--- src/rtl/multicycle_ctrl.sv ---
// -----------------------------------------------------------------------------
// multicycle_ctrl
//   Main sequencing FSM of the multi-cycle core. It walks each instruction
//   through fetch, decode, execute, memory and writeback. It performs
//   valid/ready handshakes with the instruction and data memory ports, and it
//   halts on ebreak, a bus error or a handshake timeout. It also keeps the cycle
//   and retired-instruction counters that the simulation harness reads.
//
// Ports
//   clk, rst          rising-edge clock; asynchronous active-low reset
//   imem_req_valid    fetch request (Moore, FETCH)
//   imem_req_ready    fetch request accepted
//   imem_rsp_valid    instruction word valid (sampled only in IWAIT)
//   imem_rsp_err      fetch bus error, qualified by imem_rsp_valid
//   dec_is_mem        load/store flag, sampled in EXEC
//   dec_wen           rd write flag, sampled in WB
//   dec_ebreak        ebreak flag, sampled in WB
//   lsu_req_valid     data request (Moore, MEM)
//   lsu_req_ready     data request accepted
//   lsu_rsp_valid     load data / store ack valid (sampled only in MWAIT)
//   lsu_rsp_err       data bus error, qualified by lsu_rsp_valid
//   ir_wen            instruction register load strobe
//   rf_wen            register-file write strobe
//   pc_wen            PC update strobe
//   state             current state code, for debug
//   halted            core stopped
//   halt_cause        0 none, 1 ebreak, 2 bus error, 3 timeout
//   cycle_cnt         active cycles (not IDLE, not HALT)
//   instret_cnt       retired instructions
// -----------------------------------------------------------------------------
module multicycle_ctrl #(
  parameter int CNT_W   = 32,
  parameter int TIMEOUT = 256
) (
  input  logic             clk,
  input  logic             rst,
  output logic             imem_req_valid,
  input  logic             imem_req_ready,
  input  logic             imem_rsp_valid,
  input  logic             imem_rsp_err,
  input  logic             dec_is_mem,
  input  logic             dec_wen,
  input  logic             dec_ebreak,
  output logic             lsu_req_valid,
  input  logic             lsu_req_ready,
  input  logic             lsu_rsp_valid,
  input  logic             lsu_rsp_err,
  output logic             ir_wen,
  output logic             rf_wen,
  output logic             pc_wen,
  output logic [3:0]       state,
  output logic             halted,
  output logic [1:0]       halt_cause,
  output logic [CNT_W-1:0] cycle_cnt,
  output logic [CNT_W-1:0] instret_cnt
);

  typedef enum logic [3:0] {
    IDLE   = 4'd0,
    FETCH  = 4'd1,
    IWAIT  = 4'd2,
    DECODE = 4'd3,
    EXEC   = 4'd4,
    MEM    = 4'd5,
    MWAIT  = 4'd6,
    WB     = 4'd7,
    HALT   = 4'd8
  } state_t;

  localparam logic [1:0] CAUSE_EBREAK  = 2'd1;
  localparam logic [1:0] CAUSE_BUS_ERR = 2'd2;
  localparam logic [1:0] CAUSE_TIMEOUT = 2'd3;

  // The wait counter never has to hold more than TIMEOUT-1, because a handshake
  // state is always left at that count.
  localparam int              WAIT_W    = (TIMEOUT > 2) ? $clog2(TIMEOUT) : 1;
  localparam logic [WAIT_W-1:0] WAIT_LAST = WAIT_W'(TIMEOUT - 1);

  state_t             state_reg, state_next;
  logic [1:0]         cause_reg, cause_next;
  logic [WAIT_W-1:0]  wait_reg, wait_next;
  logic [CNT_W-1:0]   cycle_reg, instret_reg;
  logic               timed_out;
  logic               in_wait_state;

  assign timed_out     = (wait_reg == WAIT_LAST);
  assign in_wait_state = (state_reg == FETCH) || (state_reg == IWAIT) ||
                         (state_reg == MEM)   || (state_reg == MWAIT);

  // Next state and strobes. Within a handshake state the priority is
  // error > completion > timeout, so a completion on the last allowed cycle
  // still proceeds normally.
  always_comb begin
    state_next     = state_reg;
    cause_next     = cause_reg;
    imem_req_valid = 1'b0;
    lsu_req_valid  = 1'b0;
    ir_wen         = 1'b0;
    rf_wen         = 1'b0;
    pc_wen         = 1'b0;
    case (state_reg)
      IDLE:   state_next = FETCH;
      FETCH: begin
        imem_req_valid = 1'b1;
        if (imem_req_ready) begin
          state_next = IWAIT;
        end else if (timed_out) begin
          state_next = HALT;
          cause_next = CAUSE_TIMEOUT;
        end
      end
      IWAIT: begin
        if (imem_rsp_valid && imem_rsp_err) begin
          state_next = HALT;
          cause_next = CAUSE_BUS_ERR;
        end else if (imem_rsp_valid) begin
          ir_wen     = 1'b1;
          state_next = DECODE;
        end else if (timed_out) begin
          state_next = HALT;
          cause_next = CAUSE_TIMEOUT;
        end
      end
      DECODE: state_next = EXEC;
      EXEC:   state_next = dec_is_mem ? MEM : WB;
      MEM: begin
        lsu_req_valid = 1'b1;
        if (lsu_req_ready) begin
          state_next = MWAIT;
        end else if (timed_out) begin
          state_next = HALT;
          cause_next = CAUSE_TIMEOUT;
        end
      end
      MWAIT: begin
        if (lsu_rsp_valid && lsu_rsp_err) begin
          state_next = HALT;
          cause_next = CAUSE_BUS_ERR;
        end else if (lsu_rsp_valid) begin
          state_next = WB;
        end else if (timed_out) begin
          state_next = HALT;
          cause_next = CAUSE_TIMEOUT;
        end
      end
      WB: begin
        rf_wen = dec_wen;
        if (dec_ebreak) begin
          state_next = HALT;
          cause_next = CAUSE_EBREAK;
        end else begin
          pc_wen     = 1'b1;
          state_next = FETCH;
        end
      end
      HALT:   state_next = HALT;
      default: begin
        // Corrupted state code: stop the core and report it as a timeout.
        state_next = HALT;
        cause_next = CAUSE_TIMEOUT;
      end
    endcase
  end

  // The wait counter restarts whenever a handshake state is entered, and it
  // counts the cycles already spent in that state.
  always_comb begin
    wait_next = '0;
    if (in_wait_state && (state_next == state_reg)) begin
      wait_next = wait_reg + WAIT_W'(1);
    end
  end

  always_ff @(posedge clk or negedge rst) begin
    if (!rst) begin
      state_reg   <= IDLE;
      cause_reg   <= 2'd0;
      wait_reg    <= '0;
      cycle_reg   <= '0;
      instret_reg <= '0;
    end else begin
      state_reg <= state_next;
      cause_reg <= cause_next;
      wait_reg  <= wait_next;
      if ((state_reg != IDLE) && (state_reg != HALT)) begin
        cycle_reg <= cycle_reg + CNT_W'(1);
      end
      if (state_reg == WB) begin
        instret_reg <= instret_reg + CNT_W'(1);
      end
    end
  end

  assign state       = state_reg;
  assign halted      = (state_reg == HALT);
  assign halt_cause  = cause_reg;
  assign cycle_cnt   = cycle_reg;
  assign instret_cnt = instret_reg;

endmodule

--- config.mk ---
export PLATFORM = asap7
export DESIGN_NAME = multicycle_ctrl
export DESIGN_NICKNAME = d
export VERILOG_FILES = /design/src/rtl/multicycle_ctrl.sv
export SDC_FILE = /design/constraint.sdc
export NUM_CORES = 1
export LEC_CHECK = 0
export ABC_AREA = 1
export BUFFER_PORTS_ARGS = -buffer_cell BUFx2_ASAP7_75t_R
export CAP_MARGIN = 15
export CORE_ASPECT_RATIO = 0.5
export CORE_UTILIZATION = 40
export CORNER = BC
export CTS_CLUSTER_SIZE = 30
export DETAILED_ROUTE_END_ITERATION = 8
export PLACE_DENSITY = 0.68
export RECOVER_POWER = 50
export SLEW_MARGIN = 20
export SYNTH_ARGS = -nofsm -noshare
export SYNTH_HDL_FRONTEND = slang
export SYNTH_SLANG_ARGS = --single-unit
--- constraint.sdc ---
# times in ps, capacitances in fF
create_clock -name clk -period 250 [get_ports clk]
set_input_delay 50 -clock clk [delete_from_list [all_inputs] [get_ports clk]]
set_output_delay 50 -clock clk [all_outputs]
set_load 2 [all_outputs]
==> results of run 1 <==
## stage by stage
step	setup WS (ps)	hold slack, ps
2_1_floorplan	15.5	33.1
4_1_cts	0.0826	5.93
3_3_place_gp	15.3	40.0
5_1_grt	-1.38	4.13
6_report	3.20	4.87
3_5_place_dp	11.6	40.3
## layout make-up
| type | count | area (sq um) | area share [%] |
|---|---|---|---|
| Tie cell | 78 | 3.41 | 3.91 |
| Clock inverter | 1 | 0.0875 | 0.100 |
| Inverter | 110 | 5.06 | 5.80 |
| Timing Repair Buffer | 120 | 9.58 | 11.0 |
| Sequential cell | 78 | 29.6 | 33.9 |
| Tap cell | 68 | 1.98 | 2.27 |
| Multi-Input combinational cell | 315 | 35.6 | 40.8 |
| Clock buffer | 14 | 1.92 | 2.21 |
## power breakdown
group	leakage (nW)	internal (mW)	total [mW]	switching, mW
Clock	1.71	0.201	0.365	0.164
Combinational	37.6	0.00511	0.0299	0.0248
Sequential	7.82	0.257	0.258	0.000338
Total	47.1	0.463	0.653	0.189
## how the worst min path moves through the flow
| stage | from | cells past startpoint | to |
|---|---|---|---|
| floorplan | rst | 0 | cycle_cnt[0] |
| global placement | halt_cause[0] | 1 | halt_cause[0] |
| detailed placement | halt_cause[0] | 1 | halt_cause[0] |
| CTS | rst | 1 | cycle_cnt[18] |
| global route | rst | 1 | cycle_cnt[18] |
| finish | rst | 1 | cycle_cnt[18] |
## layer usage
layer	vias up	wire (um)
M5	0	44
M7	-	0
M2	2582	511
M3	230	639
M1	1883	-
M4	64	110
M6	0	0
## what timing repair did
| item | in CTS | in global routing |
|---|---|---|
| pin swaps | 2 | 4 |
| hold buffers | 0 | 0 |
| setup buffers | 7 | 12 |
| endpoints found under the setup margin | 1 | 17 |
| resized for setup | 10 | 4 |
| cloned | 0 | 1 |
## cell usage in the layout, fill, tap and decap left out, types with 10 or more instances in the layout
cell type / Yosys / layout
AND2x2: 16 / 15
AND4x1: 10 / 10
NOR2x1: 75 / 75
DFFASRHQNx1: 78 / 78
BUFx2: 5 / 89
INVx1: 98 / 100
AOI21x1: 18 / 18
BUFx3: 0 / 27
NAND2x1: 38 / 38
AND3x1: 16 / 16
OA21x2: 12 / 12
XOR2x2: 44 / 44
BUFx4: 0 / 10
NAND3x1: 11 / 11
AO21x1: 21 / 21
TIEHIx1: 1 / 78
OAI21x1: 11 / 11
## logic make-up after synthesis
logic type             count (synthesis)
AND/OR/NAND/NOR                      204
other                                  1
XOR/XNOR                              47
AO/OA/AOI/OAI                         64
flip-flops                            78
buffers and inverters                116
==> flow_summary.ini, run 1 <==
[critical_path]
cp-start-kind = register
path_cells = BUFx3, INVx5, NAND2x2, NOR2x2, BUFx12f, AND2x4, BUFx6f
crit_buf_inv = 4
reg2reg_from = state[0]
r2r_cells = 12
r2r_slack_ps = 8
critical_path_depth = 7
endpoint = rf_wen
cpLargestDelayFamily = buffers and inverters
critical_path_class = register to output port
cp-end-kind = output port
timing.rr.end = instret_cnt[9]
cp_slowest_stage_delay_ps = 44
worstPathRequired_ps = 200
arrival_ps = 197
worst-path-max-fanout = 16
worstSetupStartpoint = state[0]
slowest_stage = DFFASRHQNx1

[yosys]
ys_seq_area_share_pct = 41.8
synthXorXnorAreaFrac_pct = 10.7
avgSynthCellArea_sq_um = 0.139
synthArstFlopShare_pct = 100
synth_cell_type_count = 31
synth_fa_ha_area_share_pct = 0
synth_area_leaders = DFFASRHQNx1, XOR2x2, NOR2x1
yosys-top-cells-count = INVx1, DFFASRHQNx1, NOR2x1
ys_seq_elements = 78
netlist_area_sq_um = 70.7
yosysMostFrequentCell = INVx1
synth_compound_area_share_pct = 9.52
synth_top_area_share_pct = 41.8
synthFlopType = DFFASRHQNx1
yosysWarnings = 1
synth_comb_area_leader = simple AND/OR/NAND/NOR gates
synthCells = 510
synth-simple-area-share_pct = 30.0
yosys.area.top_type = DFFASRHQNx1

[clock_tree]
clockBufferDepth = 2
clock_sinks = 78
cts_tree = built
htreeDepth = 3
path_clk_slew_ps = 19
insertion_delay_ps = 49
cts_root_buffer = BUFx4
numCtsBuffers = 9

[final_layout]
area_delta_synth_final_pct = 23.3
final_core_util_pct = 50.7
n_antenna_cell = 0
drive_gt1_share_pct = 33.7
nFillCells = 918
nets = 723
postLayoutCellArea_sq_um = 87.2
fin_cells = 784

[grt]
grt_use_m3_pct = 13.3
grt_use_m2_pct = 15.0
gr-total-overflow = 0
grt_pass1_wl_um = 2100
track_usage_pct = 6.64
busiest_layer = M2
grt_util_m4_pct = 2.34
grt_max_degree = 34
grt_pass1_vias = 4534

[die]
die_h_um = 11.4
core-area_sq_um = 172
initial_utilization_pct = 41.1
io_pins = 87
rows = 34
die_area_sq_um = 237
die_w_um = 20.8

[detailed_routing]
avgRoutedWirePerCell_um = 1.67
viasPerCell = 6.07
firstDrtPassIters = 2
drtIter0Drc = 111
wl_um = 1310
vias = 4759
drc = 0
antenna_left = 0

[place]
gp_congestion = 0.520
dp_cells = 749
hpwl_um = 998
placed_area_sq_um = 83.1
io_buffers = 86

[power]
total_power_uw = 653
power.density_nw_per_um2 = 7480
peakVddDrop_mv = 2.98
p_leak_nw = 47.1

[timing]
timing.slew.headroom_pct = 63.3
fin_crit_ps = 247
finalSetupTns_ps = 0
skew_ps = 3.95
finalHoldViolCount = 0
setup_viol = 0
fin_crit_sh_pct = 98.7
worst_slew_pin_slew_ps = 117
slew_viol_final = 0
fmax_mhz = 4050

[min_path]
hold_class = input port to asynchronous set/reset pin

[flow_run]
cap_violations = 0

[outcome]
status = finished, final reports clean
Note: power is estimated with default switching activity, not from simulation.
==> run 2, diff against run 1 <==
- clock period: 250 -> 230 ps (I/O delays scaled with it)
==> run 2 against run 1 <==
Net effect:
- the flow now finishes with violations (negative setup slack)
- combinational power increased by 11%
- sequential share of layout area fell by 1.3 points
- worst setup slack lost 5.8 ps
- utilization rose by 2.1 points
- routed wire length rose by 3.3%
- clock-buffer cell count decreased by 3
- largest power group unchanged
==> flow_summary.ini, run 2 (synthesis gave the netlist of run 1 again) <==
[power]
switching_share_pct = 33.8
intPower_uw = 443
power_frac_comb_pct = 5.0
power.share.clock_pct = 53.3
p_leak_nw = 52.7
peakVddDrop_mv = 3.36
total_power_uw = 669
power_frac_seq_pct = 41.8
power.density_nw_per_um2 = 7370
switching_power_uw = 226

[place]
hpwl_um = 1010
placed_area_sq_um = 84.5
gp_congestion = 0.534
dp_worst_setup_slack_ps = -5.51
io_buffers = 86

[timing]
worst_slew_pin_slew_ps = 105
fmax_mhz = 4300
finalHoldViolCount = 0
setup_viol = 3
skew_ps = 4.10
setup_ws_ps = -2.63
finalSetupTns_ps = -3.41
rsz0062_at_grt = true
timing.slew.headroom_pct = 67.2
fin_crit_ps = 233
slew_viol_final = 0
fin_crit_sh_pct = 101

[detailed_routing]
routed.top_layer = M5
drc = 0
viasPerCell = 5.99
wl_m2_um = 536
route.m3.wl_um = 651
wl_m4_um = 116
vias = 4912
wl_um = 1350
drtIter0Drc = 82
firstDrtPassIters = 3
avgRoutedWirePerCell_um = 1.65
antenna_left = 0

[critical_path]
cp-start-kind = register
r2r_slack_ps = 0.2
arrival_ps = 187
cp_slowest_stage_delay_ps = 44
critical_path_class = register to output port
slowest_stage = DFFASRHQNx1
cpLargestDelayFamily = buffers and inverters
cp-end-kind = output port
worstPathRequired_ps = 184
worst-path-max-fanout = 3
crit_buf_inv = 4
cpMostUsedCell = BUFx6f
critical_path_depth = 7
r2r_cells = 10
path_cells = BUFx3, INVx5, NAND2x2, NOR2x2, BUFx6f, AND2x4, BUFx6f

[final_layout]
n_antenna_cell = 0
area_delta_synth_final_pct = 28.3
final_core_util_pct = 52.8
nFillCells = 933
postLayoutCellArea_sq_um = 90.8
drive_gt1_share_pct = 37.8
nets = 758
most-common-layout-cells = INVx1, BUFx2, DFFASRHQNx1, TIEHIx1, NOR2x1
final_common_cell = INVx1
ff_latch_area_sq_um = 29.6
multi_input_area_sq_um = 35.9

[grt]
grt_max_degree = 33
track_usage_pct = 6.99
gr-total-overflow = 0
grt_pass1_vias = 4688
grt_pass1_wl_um = 2200

[min_path]
hold_class = input port to asynchronous set/reset pin

[clock_tree]
insertion_delay_ps = 49
cts_tree = built
clockBufferDepth = 2
clock_sinks = 78
numCtsBuffers = 9
cts_root_buffer = BUFx4
htreeDepth = 3
path_clk_slew_ps = 20

[die]
die_w_um = 20.8
die_h_um = 11.4
initial_utilization_pct = 41.1
core-area_sq_um = 172
die_area_sq_um = 237
rows = 34
io_pins = 87

[flow_run]
cap_violations = 0

[outcome]
violations = negative setup slack
status = complete, but fails checks
-- run 2: layout make-up --
class / count / area share (%)
Inverter: 110 / 5.64
Sequential cell: 78 / 32.6
Tie cell: 78 / 3.76
Timing Repair Buffer: 155 / 14.4
Clock buffer: 11 / 1.46
Clock inverter: 5 / 0.514
Tap cell: 68 / 2.18
Multi-Input combinational cell: 315 / 39.5
-- run 2: repair_timing --
| action | in CTS | in global routing |
|---|---|---|
| setup buffers | 18 | 20 |
| gates resized for setup | 19 | 7 |
| endpoints found under the setup margin | 15 | 24 |
| pin swaps | 9 | 14 |
| hold buffers | 0 | 0 |
| gates cloned | 1 | 0 |
-- run 2: stage by stage --
stage / hold WS, ps / std cells
floorplan: 29.1 / 587
global placement: 39.1 / 765
detailed placement: 39.5 / 765
CTS: 12.5 / 800
global route: 11.4 / 820
finish: 12.4 / 820
-- run 2: per-layer routing --
layer  GRT usage, %  up-vias
M7                0        -
M6                0        0
M5             1.76        0
M4             2.76       62
M3             13.8      213
M2             15.9     2683
M1                -     1954
-- run 2: worst reg2reg max path, delay by kind of cell, from the launching register on --
family | cells | stage delay (ps)
and+or+nand+nor | 7 | 111
DFF | 1 | 52
xor gates and xnor gates | 1 | 27
buffers and inverters | 2 | 28
-- run 2: final timing paths --
check                                   start         endpoint
worst max-delay path                 state[0]           pc_wen
worst min-delay path                      rst    cycle_cnt[21]
worst max register to register       state[1]    cycle_cnt[27]
worst min register to register  halt_cause[0]    halt_cause[0]
max in group asynchronous                 rst  instret_cnt[21]
min in group clk                   dec_ebreak         state[3]
-- run 2: power groups by stage --
stage	sequential, mW	clock [mW]	combinational (mW)
2_1_floorplan	0.289	0	0.0156
3_3_place_gp	0.289	0	0.0334
3_5_place_dp	0.289	0	0.0336
4_1_cts	0.280	0.364	0.0337
5_1_grt	0.279	0.380	0.0360
6_report	0.280	0.357	0.0332
